==> config.mk <==
export PLATFORM = asap7
export DESIGN_NAME = axi_lite_master
export DESIGN_NICKNAME = d
export VERILOG_FILES = /design/src/rtl/axi_lite_master.sv
export SDC_FILE = /design/constraint.sdc
export NUM_CORES = 1
export LEC_CHECK = 0
export BUFFER_PORTS_ARGS = -buffer_cell BUFx2_ASAP7_75t_R
export CORE_MARGIN = 1
export CORE_UTILIZATION = 45
export CORNER = WC
export DETAILED_ROUTE_END_ITERATION = 7
export HOLD_SLACK_MARGIN = 2.0
export PLACE_DENSITY_LB_ADDON = 0.05
export SYNTH_ARGS = -nofsm -noshare
export SYNTH_HDL_FRONTEND = slang
export SYNTH_SLANG_ARGS = --single-unit
==> constraint.sdc <==
# times in ps, capacitances in fF
create_clock -name aclk -period 330 [get_ports aclk]
set_input_delay 66 -clock aclk [delete_from_list [all_inputs] [get_ports aclk]]
set_output_delay 66 -clock aclk [all_outputs]
set_load 2 [all_outputs]
==> src/rtl/axi_lite_master.sv <==
// Single-outstanding AXI4-Lite initiator: one command in, one AXI
// transaction out, one held response back to the requester.
module axi_lite_master #(
    parameter int ADDR_W = 32,
    parameter int DATA_W = 32
) (
    input  logic                aclk,
    input  logic                aresetn,
    input  logic                cmd_valid,
    output logic                CMD_READY,
    input  logic                cmd_we,
    input  logic [ADDR_W-1:0]   cmd_addr,
    input  logic [DATA_W-1:0]   cmd_wdata,
    input  logic [DATA_W/8-1:0] cmd_wstrb,
    output logic                RSP_VALID,
    input  logic                rsp_ready,
    output logic [DATA_W-1:0]   RSP_RDATA,
    output logic [1:0]          RSP_RESP,
    output logic                RSP_WE,
    output logic                BUSY,
    output logic [ADDR_W-1:0]   AW_ADDR,
    output logic                AW_VALID,
    input  logic                aw_ready,
    output logic [DATA_W-1:0]   W_DATA,
    output logic [DATA_W/8-1:0] W_STRB,
    output logic                W_VALID,
    input  logic                w_ready,
    input  logic [1:0]          b_resp,
    input  logic                b_valid,
    output logic                B_READY,
    output logic [ADDR_W-1:0]   AR_ADDR,
    output logic                AR_VALID,
    input  logic                ar_ready,
    input  logic [DATA_W-1:0]   r_data,
    input  logic [1:0]          r_resp,
    input  logic                r_valid,
    output logic                R_READY
);
    localparam int STRB_W = DATA_W / 8;

    typedef enum logic [2:0] {
        IDLE, WR_REQ, WR_RESP, RD_REQ, RD_DATA, RESP
    } state_e;

    state_e              state_q, state_d;
    logic                cmd_ready_q, cmd_ready_d;
    logic                busy_q, busy_d;
    logic [ADDR_W-1:0]   addr_q, addr_d;
    logic [DATA_W-1:0]   wdata_q, wdata_d;
    logic [STRB_W-1:0]   wstrb_q, wstrb_d;
    logic                aw_valid_q, aw_valid_d;
    logic                w_valid_q, w_valid_d;
    logic                b_ready_q, b_ready_d;
    logic                ar_valid_q, ar_valid_d;
    logic                r_ready_q, r_ready_d;
    logic                rsp_valid_q, rsp_valid_d;
    logic [DATA_W-1:0]   rsp_rdata_q, rsp_rdata_d;
    logic [1:0]          rsp_resp_q, rsp_resp_d;
    logic                rsp_we_q, rsp_we_d;

    always_comb begin
        state_d     = state_q;
        cmd_ready_d = cmd_ready_q;
        addr_d      = addr_q;
        wdata_d     = wdata_q;
        wstrb_d     = wstrb_q;
        aw_valid_d  = aw_valid_q;
        w_valid_d   = w_valid_q;
        b_ready_d   = b_ready_q;
        ar_valid_d  = ar_valid_q;
        r_ready_d   = r_ready_q;
        rsp_valid_d = rsp_valid_q;
        rsp_rdata_d = rsp_rdata_q;
        rsp_resp_d  = rsp_resp_q;
        rsp_we_d    = rsp_we_q;
        unique case (state_q)
            IDLE: begin
                if (cmd_valid) begin
                    addr_d      = cmd_addr;
                    wdata_d     = cmd_wdata;
                    wstrb_d     = cmd_wstrb;
                    cmd_ready_d = 1'b0;
                    if (cmd_we) begin
                        aw_valid_d = 1'b1;
                        w_valid_d  = 1'b1;
                        state_d    = WR_REQ;
                    end else begin
                        ar_valid_d = 1'b1;
                        state_d    = RD_REQ;
                    end
                end
            end
            WR_REQ: begin
                // AW and W retire independently, in either order
                if (aw_valid_q && aw_ready) aw_valid_d = 1'b0;
                if (w_valid_q && w_ready)   w_valid_d  = 1'b0;
                if (!aw_valid_d && !w_valid_d) begin
                    b_ready_d = 1'b1;
                    state_d   = WR_RESP;
                end
            end
            WR_RESP: begin
                if (b_valid) begin
                    rsp_resp_d  = b_resp;
                    rsp_rdata_d = '0;
                    rsp_we_d    = 1'b1;
                    b_ready_d   = 1'b0;
                    rsp_valid_d = 1'b1;
                    state_d     = RESP;
                end
            end
            RD_REQ: begin
                if (ar_ready) begin
                    ar_valid_d = 1'b0;
                    r_ready_d  = 1'b1;
                    state_d    = RD_DATA;
                end
            end
            RD_DATA: begin
                if (r_valid) begin
                    rsp_rdata_d = r_data;
                    rsp_resp_d  = r_resp;
                    rsp_we_d    = 1'b0;
                    r_ready_d   = 1'b0;
                    rsp_valid_d = 1'b1;
                    state_d     = RESP;
                end
            end
            RESP: begin
                if (rsp_ready) begin
                    rsp_valid_d = 1'b0;
                    cmd_ready_d = 1'b1;
                    state_d     = IDLE;
                end
            end
            default: state_d = IDLE;
        endcase
        busy_d = (state_d != IDLE);
    end

    always_ff @(posedge aclk or negedge aresetn) begin
        if (!aresetn) begin
            state_q     <= IDLE;
            cmd_ready_q <= 1'b1;
            busy_q      <= 1'b0;
            addr_q      <= '0;
            wdata_q     <= '0;
            wstrb_q     <= '0;
            aw_valid_q  <= 1'b0;
            w_valid_q   <= 1'b0;
            b_ready_q   <= 1'b0;
            ar_valid_q  <= 1'b0;
            r_ready_q   <= 1'b0;
            rsp_valid_q <= 1'b0;
            rsp_rdata_q <= '0;
            rsp_resp_q  <= '0;
            rsp_we_q    <= 1'b0;
        end else begin
            state_q     <= state_d;
            cmd_ready_q <= cmd_ready_d;
            busy_q      <= busy_d;
            addr_q      <= addr_d;
            wdata_q     <= wdata_d;
            wstrb_q     <= wstrb_d;
            aw_valid_q  <= aw_valid_d;
            w_valid_q   <= w_valid_d;
            b_ready_q   <= b_ready_d;
            ar_valid_q  <= ar_valid_d;
            r_ready_q   <= r_ready_d;
            rsp_valid_q <= rsp_valid_d;
            rsp_rdata_q <= rsp_rdata_d;
            rsp_resp_q  <= rsp_resp_d;
            rsp_we_q    <= rsp_we_d;
        end
    end

    assign CMD_READY = cmd_ready_q;
    assign BUSY      = busy_q;
    assign AW_ADDR   = addr_q;
    assign AR_ADDR   = addr_q;
    assign W_DATA    = wdata_q;
    assign W_STRB    = wstrb_q;
    assign AW_VALID  = aw_valid_q;
    assign W_VALID   = w_valid_q;
    assign B_READY   = b_ready_q;
    assign AR_VALID  = ar_valid_q;
    assign R_READY   = r_ready_q;
    assign RSP_VALID = rsp_valid_q;
    assign RSP_RDATA = rsp_rdata_q;
    assign RSP_RESP  = rsp_resp_q;
    assign RSP_WE    = rsp_we_q;

endmodule
Word level (Yosys, flattened, before mapping). Index checks and enable logic that the tools add are counted.

Eq/ne operators: 13. Mux-type cells: 40. Reduce and logical (&&, ||, !) cells: 22.

Operators by type and width (count): two-way mux 32 bit (2); one-hot mux 32 bit (2 select lines) (1); two-way mux 1 bit (18); two-way mux 3 bit (6); one-hot mux 3 bit (6 select lines) (1); inequality test 2 bit, second input constant (8); AND reduction 3 bit (5); one-hot mux 1 bit (2 select lines) (7); nonzero test 2 bit (6); AND reduction 4 bit (2); equality test 3 x 2 -> 1 bit, second input constant (2); equality test 3 bit, second input constant (2); two-way mux 2 bit (3); nonzero test 3 bit (2); one-hot mux 2 bit (2 select lines) (1); equality test 3 x 1 -> 1 bit, second input constant (1); logical AND 1 bit (3); zero test 3 bit (1); one-hot mux 1 bit (3 select lines) (1); zero test 1 bit (2); AND reduction 2 bit (1).

Register bits: 114. Word-level logic and storage cells: 90.

Longest topological paths before layout. Gate-level depths: netlist of run 1.

Word-level depth: 8. Mapped depth: 6.

Worst setup path after synthesis of run 1. OpenSTA, ideal clock, no wires.

Path kind: register to register. Start: reg state_q[2]. End: reg rsp_rdata_q[25] (netlist: RSP_RDATA[25]). Arrival: 361.0 ps. Required time: 319.1 ps. Path slack: -41.9 ps. Cell stages (with the launch flop): 7. Buffers on the path: 2. Clock period less this slack: 371.9 ps. Path through: DFFASRHQNx1 -> INVx3 -> OR3x1 -> AO21x2 -> BUFx6f -> AO32x1 -> BUFx3.

Cells in the longest elaborated chain, start to end: 3. Elaborated cells on any way between the ends: 7.

RTL lines: start, declared (RTL line 45) `state_e state_q, state_d;`; start signal, assigned (RTL line 159) `state_q <= state_d;`; equality test 3 bit / equality test 3 x 2 -> 1 bit (equally long branches) (RTL line 76) `unique case (state_q)`; inequality test 2 bit (no source line) / nonzero test 2 bit (equally long branches); AND reduction 3 bit (no source line); end signal, assigned (RTL line 171) `rsp_rdata_q <= rsp_rdata_d;`; end, declared (RTL line 57) `logic [DATA_W-1:0] rsp_rdata_q, rsp_rdata_d;`.

Parallel ways exist; a longest one is shown, timed or not. A chain may end at the register's enable or synchronous reset.

Worst setup path after layout of run 1.
Start: reg state_q[1]. End: reg rsp_rdata_q[5] (netlist: RSP_RDATA[5]).

The elaborated chain is that of the path after synthesis.

==> results_dict.tcl, run 1 <==
set metrics [dict create \
    critPathLaunch "state_q[1]" \
    hpwlAfterDp_mm 1.43 \
    die_w_um 15.1 \
    violations "negative setup slack" \
    finalSetupViolCount 193 \
    relSlewSlack_pct 25.3 \
    critPathSlowestCell "DFFASRHQNx1" \
    critPathRequiredTime_ps 437 \
    synth-seq-area-share_pct 55.8 \
    synth_common_cells "INVx1 (118), DFFASRHQNx1 (114), AO21x1 (72)" \
    synth_top_cell_area_share_pct 55.8 \
    cts_buffers 17 \
    period_minus_slack_ps 361 \
    finalCritPeriodShare_pct 109 \
    dp_slack_ps -15.8 \
    slew_viol_final 0 \
    netlist_instances 551 \
    fp.dieH_um 15.1 \
    multiInputGateArea_um2 21.3 \
    grt_pass1_wl_mm 3.41 \
    h-tree-depth 4 \
    clk_latency_ps 120 \
    cpLargestDelayFamily "compound AO/OA/AOI/OAI gates" \
    finish.utilization_pct 79.3 \
    antenna_cells 0 \
    layoutNonFillerInstCount 1257 \
    n_fill_cell 760 \
    timing.rr.start "state_q[1]" \
    place_inst 957 \
    gp_congestion 0.577 \
    cts_tree "built" \
    drc_errors 0 \
    crit_path_max_incr_delay_ps 89 \
    clock_skew_ps 7.07 \
    cp.depth 6 \
    hold_ws_ps 8.03 \
    fin_nets 1262 \
    p_total_mw 2.18 \
    core.rowCount 48 \
    grt_use_total_pct 11.7 \
    synth_top_cell_by_area "DFFASRHQNx1" \
    final_hold_viol_count 0 \
    seqCellArea_um2 43.2 \
    worstSetupEndpointType "flop" \
    worstSetupEndpoint "RSP_RDATA[5]" \
    arrival_ps 468 \
    hp-class "input port to asynchronous set/reset pin" \
    max_freq_mhz 2770 \
    crit_type "flop to flop" \
    vias_per_cell 6.13 \
    synth_most_common_cell "INVx1" \
    initial_core_util_pct 45.7 \
    crit_path_cell_trace "BUFx3 -> INVx3 -> OR3x1 -> AO21x2 -> BUFx6f -> AO32x1" \
    routed_wl_mm 2.42 \
    path_clk_slew_ps 20 \
    regToRegEndpoint "RSP_RDATA[5]" \
    status "finished with violations" \
    r2r_cells 6 \
    ys.flop_type "DFFASRHQNx1" \
    numClockSinks 114 \
    rsz0062_at_grt "true" \
    finalWorstSetupSlack_ps -31.1 \
    reg2reg_setup_slack_ps -31 \
    cap_violations 0 \
    ant_nets 0 \
    vdd_ir_drop_max_mv 5.07 \
    crit_fanout 7 \
    vias 7705 \
    layout-drive-gt1-share_pct 56.0 \
    grt-ovfl-total 0 \
    first_pass_iters 4 \
    die_area_um2 229 \
    port_buffers 256 \
    tightest_slew_ps 239 \
    path_buf_inv 3 \
    grt_start_max_net_pins 38 \
    area_delta_synth_final_pct 73.4 \
    synth_area_um2 77.4 \
    finalSetupTns_ps -2864 \
    netlist_top_cells_area "DFFASRHQNx1 (56%), AO21x1 (8.1%), AND3x1 (7.9%)" \
    ys_ff_latch 114 \
    clk_path_buf_depth 2 \
    ys_types 27 \
    critPathLaunchType "flop" \
    syn_avg_cell_area_um2 0.141 \
    ys_async_sr_fraction_pct 100 \
    cts_root_buffer "BUFx4" \
    ios 257 \
    stdcell_area_um2 134 \
    grt_pass1_vias 7017 \
    leakage_nw 1620 \
    yosys_warnings 1 \
    wire_per_inst_um 1.92 \
    power_density_nw_per_um2 16200 \
    core-area_um2 169 \
    first_iter_violations 157 \
    dpl_cell_area_um2 99.9 \
]
how the worst min path moves through the flow:
stage / startpoint / endpoint
floorplan: aresetn / CMD_READY
global placement: RSP_RESP[1] / RSP_RESP[1]
detailed placement: RSP_VALID / RSP_VALID
CTS: r_data[14] / RSP_RDATA[14]
global route: r_data[19] / RSP_RDATA[19]
finish: aresetn / CMD_READY
where the power goes:
part	internal (mW)	leakage (nW)	switching [mW]
clock network	0.247	104	0.123
registers	0.501	256	0.0519
logic	0.707	1260	0.549
repair_timing:
item,CTS,global route
endpoints found under the setup margin,252,252
gates resized for setup,223,84
setup buffers,69,44
endpoints found under the hold margin,138,33
pin swaps,42,46
hold buffers,110,33
cloned,10,5
final cells by class:
class | count | area share (%)
multi-input combinational | 217 | 15.9
sequential | 114 | 32.2
clock buffer | 31 | 3.89
tap | 96 | 2.09
inverter | 120 | 4.32
tie | 114 | 3.71
timing repair buffer | 564 | 37.9
clock inverter | 1 | 0.0652
tightest hold or removal path: stages:
cell	delay, ps
BUFx2	19
BUFx2	22
BUFx2	23
BUFx5	36
per-layer routing:
metal | part of all wire (%) | vias up | wire [µm] | track usage [%]
M5 | 5.4 | 0 | 131 | 4.85
M4 | 12 | 147 | 300 | 4.75
M7 | 0 | - | 0 | 0
M6 | 0 | 0 | 0 | 0
M2 | 31 | 4064 | 745 | 24.6
M3 | 51 | 675 | 1240 | 23.6
M1 | - | 2819 | - | -
cells by family after synthesis:
group | Yosys count | share of synthesized area [%]
flops | 114 | 55.8
buf+inv | 219 | 17.0
other cells | 1 | 0.0565
compound gates | 123 | 16.3
simple gates | 94 | 10.8
sequential cells by signal (all words and copies together), names as in the netlist:
signal	flops
AR_ADDR	32
RSP_RDATA	32
W_DATA	32
W_STRB	4
state_q	3
RSP_RESP	2
AR_VALID	1
AW_VALID	1
BUSY	1
B_READY	1
CMD_READY	1
RSP_VALID	1
RSP_WE	1
R_READY	1
W_VALID	1
cell usage in the layout, fill, tap and decap left out, types with 2 or more instances in the layout:
cell / synthesis / final
BUFx2: 68 / 382
DFFASRHQNx1: 114 / 114
TIEHIx1: 1 / 114
BUFx3: 28 / 93
INVx1: 118 / 84
BUFx6f: 3 / 80
AO21x1: 72 / 72
AND3x1: 70 / 68
INVx2: 1 / 34
AO32x1: 32 / 32
BUFx10: 0 / 21
BUFx12f: 0 / 12
AND4x1: 8 / 8
OA21x2: 6 / 6
OR4x1: 4 / 4
OR3x1: 4 / 4
OR2x2: 3 / 3
AOI21x1: 3 / 3
BUFx8: 0 / 3
BUFx5: 0 / 3
INVx3: 1 / 2
AO31x2: 2 / 2
AOI221x1: 2 / 2
OAI21x1: 2 / 2
Power figures use the tool's default switching activity.
==> run 2, diff against run 1 <==
ABC_AREA = 1   (was not set)
HOLD_SLACK_MARGIN = 12.0   (was 2.0)
==> run 2 against run 1 <==
Effect of this change:
- the flow still finishes with violations (negative setup slack)
- synthesized area rose by 3.1%
- final area is 5.1% higher
- worst setup slack improved by 4.0 ps
- maximum frequency rose by 1.1%
- first-iteration DRC count increased by 36%
- die area grew 2.7%
- final cell count rose by 6.7%
- clock power is 3% lower
- clock skew is 1.1 ps higher
- synthesized cell count rose by 3.1%
==> results_dict.tcl, run 2 <==
set metrics [dict create \
    reg2reg_setup_slack_ps -27 \
    die_w_um 15.3 \
    fp.dieH_um 15.3 \
    synth_top_cell_area_share_pct 54.1 \
    crit_fanout 5 \
    clk_path_buf_depth 2 \
    finalSetupTns_ps -2764 \
    timing.rr.start "state_q[2]" \
    min_path_cells 4 \
    core-area_um2 176 \
    seq_power_share_pct 25.3 \
    regToRegEndpoint "AR_ADDR[13]" \
    routed_wl_mm 2.45 \
    vdd_ir_drop_max_mv 5.56 \
    grt_use_total_pct 12.1 \
    ys_async_sr_fraction_pct 100 \
    final_hold_viol_count 0 \
    status "finished with violations" \
    tightest_slew_ps 117 \
    hp-start "ar_ready" \
    ios 257 \
    ys_types 25 \
    gp_congestion 0.566 \
    drc_errors 0 \
    hold_end "state_q[2]" \
    layout_common_cells "BUFx2 (405), DFFASRHQNx1 (114), TIEHIx1 (114)" \
    final_common_cell "BUFx2" \
    cts_tree "built" \
    first_pass_iters 4 \
    vias_per_cell 5.89 \
    grt-ovfl-total 0 \
    yosys_warnings 1 \
    dpl_cell_area_um2 105 \
    power_density_nw_per_um2 16600 \
    core.rowCount 49 \
    grt_pass1_vias 7610 \
    max_freq_mhz 2800 \
    port_buffers 256 \
    rsz0062_at_grt "true" \
    r2r_cells 7 \
    finalCritPeriodShare_pct 108 \
    switchingPower_mw 0.840 \
    sw_frac_of_total_pct 35.8 \
    critPathRequiredTime_ps 416 \
    synth-seq-area-share_pct 54.1 \
    hpwlAfterDp_mm 1.49 \
    dp_slack_ps -31.1 \
    ant_nets 0 \
    synth_area_um2 79.8 \
    path_clk_slew_ps 21 \
    first_iter_violations 214 \
    ys_ff_latch 114 \
    area_delta_synth_final_pct 76.8 \
    critPathLaunch "state_q[2]" \
    leakage_nw 1750 \
    vias 7898 \
    synth_most_common_cell "INVx1" \
    fin_nets 1344 \
    clock_skew_ps 8.21 \
    arrival_ps 443 \
    netlist_top_cells_area "DFFASRHQNx1 (54%), AO21x1 (7.9%), AND3x1 (7.8%)" \
    synth_top_cell_by_area "DFFASRHQNx1" \
    p_clk_share_pct 15.2 \
    finish.utilization_pct 80.3 \
    stdcell_area_um2 141 \
    hp-class "input port to flop" \
    worstSetupEndpointType "flop" \
    cts_root_buffer "BUFx4" \
    numClockSinks 114 \
    grt_start_max_net_pins 52 \
    p_total_mw 2.35 \
    violations "negative setup slack" \
    die_area_um2 235 \
    critPathLaunchType "flop" \
    cap_violations 0 \
    finalWorstSetupSlack_ps -27.1 \
    wire_per_inst_um 1.83 \
    clk_latency_ps 121 \
    initial_core_util_pct 45.4 \
    relSlewSlack_pct 63.3 \
    slew_viol_final 0 \
    crit_type "flop to flop" \
    n_fill_cell 764 \
    period_minus_slack_ps 357 \
    antenna_cells 0 \
    grt_pass1_wl_mm 3.57 \
    internal_power_mw 1.51 \
    layout-drive-gt1-share_pct 55.0 \
    synth_common_cells "INVx1 (119), DFFASRHQNx1 (114), AO21x1 (72)" \
    power_frac_comb_pct 59.4 \
    finalSetupViolCount 228 \
    h-tree-depth 4 \
    netlist_instances 568 \
    syn_avg_cell_area_um2 0.141 \
    cts_buffers 17 \
    ys.flop_type "DFFASRHQNx1" \
]
==> run 2: cell types whose count changed after synthesis, moves of 5 or more <==
cell,change
BUFx2,-17
NOR2x1,+13
BUFx3,-22
AO32x1,-32
OAI21x1,+35
NAND3x1,+5
NAND2x1,+41
AND4x1,-8
==> run 2: worst max path at each step <==
| stage | endpoint | slack (ps) | cells past startpoint |
|---|---|---|---|
| CTS | RSP_RDATA[16] | -25 | 8 |
| floorplan | RSP_RDATA[10] | -38 | 8 |
| global placement | W_VALID | -25 | 7 |
| detailed placement | W_VALID | -31 | 7 |
| global route | RSP_RDATA[16] | -36 | 8 |
| finish | AR_ADDR[13] | -27 | 7 |
==> run 2: critical path, stage by stage (launching register included) <==
cell	delay, ps
DFFASRHQNx1	92
BUFx6f	42
NAND3x2	29
INVx4	20
BUFx6f	31
NAND2x2	33
BUFx6f	41
AO21x1	32
==> run 2: power by group through the flow <==
| stage | logic [mW] | clock network [mW] | registers (mW) |
|---|---|---|---|
| after detailed placement | 0.899 | 0 | 0.602 |
| after CTS | 1.23 | 0.360 | 0.589 |
| after global placement | 0.891 | 0 | 0.600 |
| after global routing | 1.45 | 0.373 | 0.602 |
| final | 1.40 | 0.358 | 0.594 |
| after floorplan | 0.631 | 0 | 0.592 |
==> run 2: what timing repair did <==
item	in CTS	in global routing
hold endpoints to repair	141	0
hold buffers	147	0
pin swaps	21	34
endpoints found under the setup margin	253	255
cloned	7	3
setup buffers	91	47
==> run 2: area by class of cell <==
type	count	area (µm²)	area share [%]
timing repair buffer	592	52.3	37.1
sequential	114	43.2	30.6
multi-input combinational	266	26.3	18.6
inverter	125	6.15	4.36
tie	114	4.99	3.53
clock buffer	22	4.23	3.00
tap	98	2.86	2.03
clock inverter	10	1.06	0.754
==> run 2: stage by stage <==
stage | hold WS [ps] | std cells
after detailed placement | 81.7 | 1016
after global placement | 82.0 | 1016
after CTS | 13.9 | 1293
after global routing | 12.7 | 1341
final | 17.4 | 1341
after floorplan | 23.2 | 681
==> run 2: metal layers <==
| layer | routed length, µm | vias to the layer above | share of wire (%) | GRT usage [%] |
|---|---|---|---|---|
| M1 | - | 2937 | - | - |
| M2 | 734 | 4083 | 30 | 24.5 |
| M3 | 1260 | 694 | 52 | 25.8 |
| M4 | 298 | 180 | 12 | 3.95 |
| M5 | 151 | 2 | 6.2 | 4.84 |
| M6 | 0 | 2 | 0 | 0 |
| M7 | 3 | - | 0.12 | 0 |
==> run 2: logic make-up (layout without fill, tap and decap cells) <==
family / Yosys count / count (layout) / share of synthesized area [%]
and+or+nand+nor: 145 / 146 / 17.3
AOI/OAI and AO/OA: 120 / 120 / 14.9
other: 1 / 114 / 0.0548
buffers and inverters: 188 / 749 / 13.5
DFF: 114 / 114 / 54.1
==> run 3, diff against run 2 <==
--- a/constraint.sdc
+++ b/constraint.sdc
@@ -4,2 +4,2 @@
 set_output_delay 66 -clock aclk [all_outputs]
-set_load 2 [all_outputs]
+set_load 10 [all_outputs]
==> run 3 against run 2 <==
Effect of this change:
- first-iteration DRC count grew 0.93%
- hold slack gained 0.60 ps
- largest power group unchanged
- final cell count grew 0.45%
- the flow still finishes with violations (negative setup slack)
==> results_dict.tcl, run 3 (synthesis results as in run 2) <==
set metrics [dict create \
    hp-class "input port to flop" \
    clock_skew_ps 7.72 \
    grt_use_total_pct 13.0 \
    grt_pass1_wl_mm 3.82 \
    drt-m2-wl_um 801 \
    core-area_um2 176 \
    cts_root_buffer "BUFx4" \
    status "finished with violations" \
    ant_nets 0 \
    cts_tree "built" \
    clk_latency_ps 122 \
    finalCritPeriodShare_pct 111 \
    crit_type "flop to flop" \
    finalWorstSetupSlack_ps -35.8 \
    first_iter_violations 216 \
    max_freq_mhz 2730 \
    vias 8033 \
    wire_per_inst_um 1.96 \
    port_buffers 256 \
    slew_viol_final 0 \
    final_common_cell "BUFx2" \
    cts_buffers 17 \
    vdd_ir_drop_max_mv 6.80 \
    h-tree-depth 4 \
    numClockSinks 114 \
    power_density_nw_per_um2 21600 \
    crit_path_cell_trace "BUFx6f -> NAND3x2 -> INVx4 -> NAND2x2 -> BUFx6f -> AO21x1" \
    final_hold_viol_count 0 \
    arrival_ps 451 \
    n_fill_cell 691 \
    multiInputGateArea_um2 26.3 \
    crit_path_max_incr_delay_ps 94 \
    r2r_cells 6 \
    critPathRequiredTime_ps 416 \
    finish.utilization_pct 83.4 \
    wl_m4_um 316 \
    grt-ovfl-total 0 \
    layout_common_cells "BUFx2 (407), BUFx6f (170), DFFASRHQNx1 (114), TIEHIx1 (114), INVx2 (73)" \
    period_minus_slack_ps 366 \
    gp_congestion 0.569 \
    critPathLaunchType "flop" \
    rsz0062_at_grt "true" \
    antenna_cells 0 \
    ios 257 \
    initial_core_util_pct 45.4 \
    fp.dieH_um 15.3 \
    grt_start_max_net_pins 40 \
    first_pass_iters 6 \
    seqCellArea_um2 43.2 \
    m3_length_mm 1.36 \
    violations "negative setup slack" \
    critPathSlowestCell "DFFASRHQNx1" \
    worstSetupEndpointType "flop" \
    grt_pass1_vias 7819 \
    die_w_um 15.3 \
    stdcell_area_um2 147 \
    core.rowCount 49 \
    leakage_nw 1940 \
    layout-drive-gt1-share_pct 58.0 \
    fin_nets 1350 \
    routed_wl_mm 2.64 \
    clk_path_buf_depth 2 \
    finalSetupViolCount 251 \
    cpMostUsedCell "BUFx6f" \
    drc_errors 0 \
    crit_fanout 10 \
    dpl_cell_area_um2 105 \
    relSlewSlack_pct 63.3 \
    cap_violations 0 \
    die_area_um2 235 \
    path_clk_slew_ps 22 \
    hpwlAfterDp_mm 1.49 \
    vias_per_cell 5.96 \
    area_delta_synth_final_pct 83.7 \
    tightest_slew_ps 117 \
    min_path_cells 3 \
]
-- run 3: cell types whose count changed in the layout (fill, tap and decap cells not counted), moves of 2 or more --
cell    change
BUFx6f     +76
INVx2      +34
BUFx3      -73
INVx6       +2
BUFx2       +2
INVx1      -34
-- run 3: area by class of cell --
cell class | instances | area share (%)
clock inverter | 9 | 0.557
tap | 98 | 1.95
tie | 114 | 3.40
timing repair buffer | 598 | 39.1
inverter | 125 | 4.53
multi-input combinational | 266 | 17.9
sequential | 114 | 29.5
clock buffer | 23 | 3.02
-- run 3: power breakdown --
| group | internal, mW | leakage [nW] | total, mW | switching (mW) |
|---|---|---|---|---|
| Clock | 0.228 | 104 | 0.370 | 0.142 |
| Sequential | 0.526 | 252 | 0.607 | 0.0802 |
| Combinational | 0.901 | 1580 | 2.18 | 1.28 |
| Total | 1.65 | 1940 | 3.16 | 1.50 |
-- run 3: routing by layer --
metal / GRT usage (%) / vias up / share of wire [%]
M1: - / 2950 / -
M2: 26.8 / 4194 / 30
M3: 28.0 / 703 / 51
M4: 4.24 / 186 / 12
M5: 4.64 / 0 / 6.3
M6: 0 / 0 / 0
M7: 0 / - / 0
-- run 3: timing repair --
item	4_1_cts	5_1_grt
cloned	9	1
endpoints found under the setup margin	254	255
endpoints found under the hold margin	143	2
hold buffers	146	1
setup buffers	85	59
pin swaps	44	14
-- run 3: worst paths after layout --
kind / slack [ps] / start / endpoint
setup reg to reg: -36 / state_q[2] / AR_ADDR[11]
setup / recovery: -36 / state_q[2] / AR_ADDR[11]
hold reg to reg: 85 / RSP_RDATA[12] / RSP_RDATA[12]
max in group asynchronous: 204 / aresetn / CMD_READY
hold / removal: 18 / rsp_ready / RSP_VALID
min in group asynchronous: 32 / aresetn / RSP_RDATA[27]
-- run 3: worst max-delay path: cells and delay by family (launching register included) --
kind | cells | cell delay, ps
buffers and inverters | 3 | 115
DFF | 1 | 94
and+or+nand+nor | 2 | 80
AOI/OAI and AO/OA | 1 | 36
-- run 3: per-stage QoR --
step | worst slack, ps | cells | TNS (ps) | total power, mW | hold WS [ps]
after floorplan | -37.7 | 681 | -1162 | 1.84 | 23.2
after global placement | -16.9 | 1015 | -885 | 2.11 | 82.2
after detailed placement | -26.4 | 1015 | -1543 | 2.12 | 82.7
after CTS | -31.1 | 1287 | -5131 | 3.03 | 12.5
after global routing | -43.6 | 1347 | -7923 | 3.23 | 11.8
final | -35.8 | 1347 | -5096 | 3.16 | 18.0
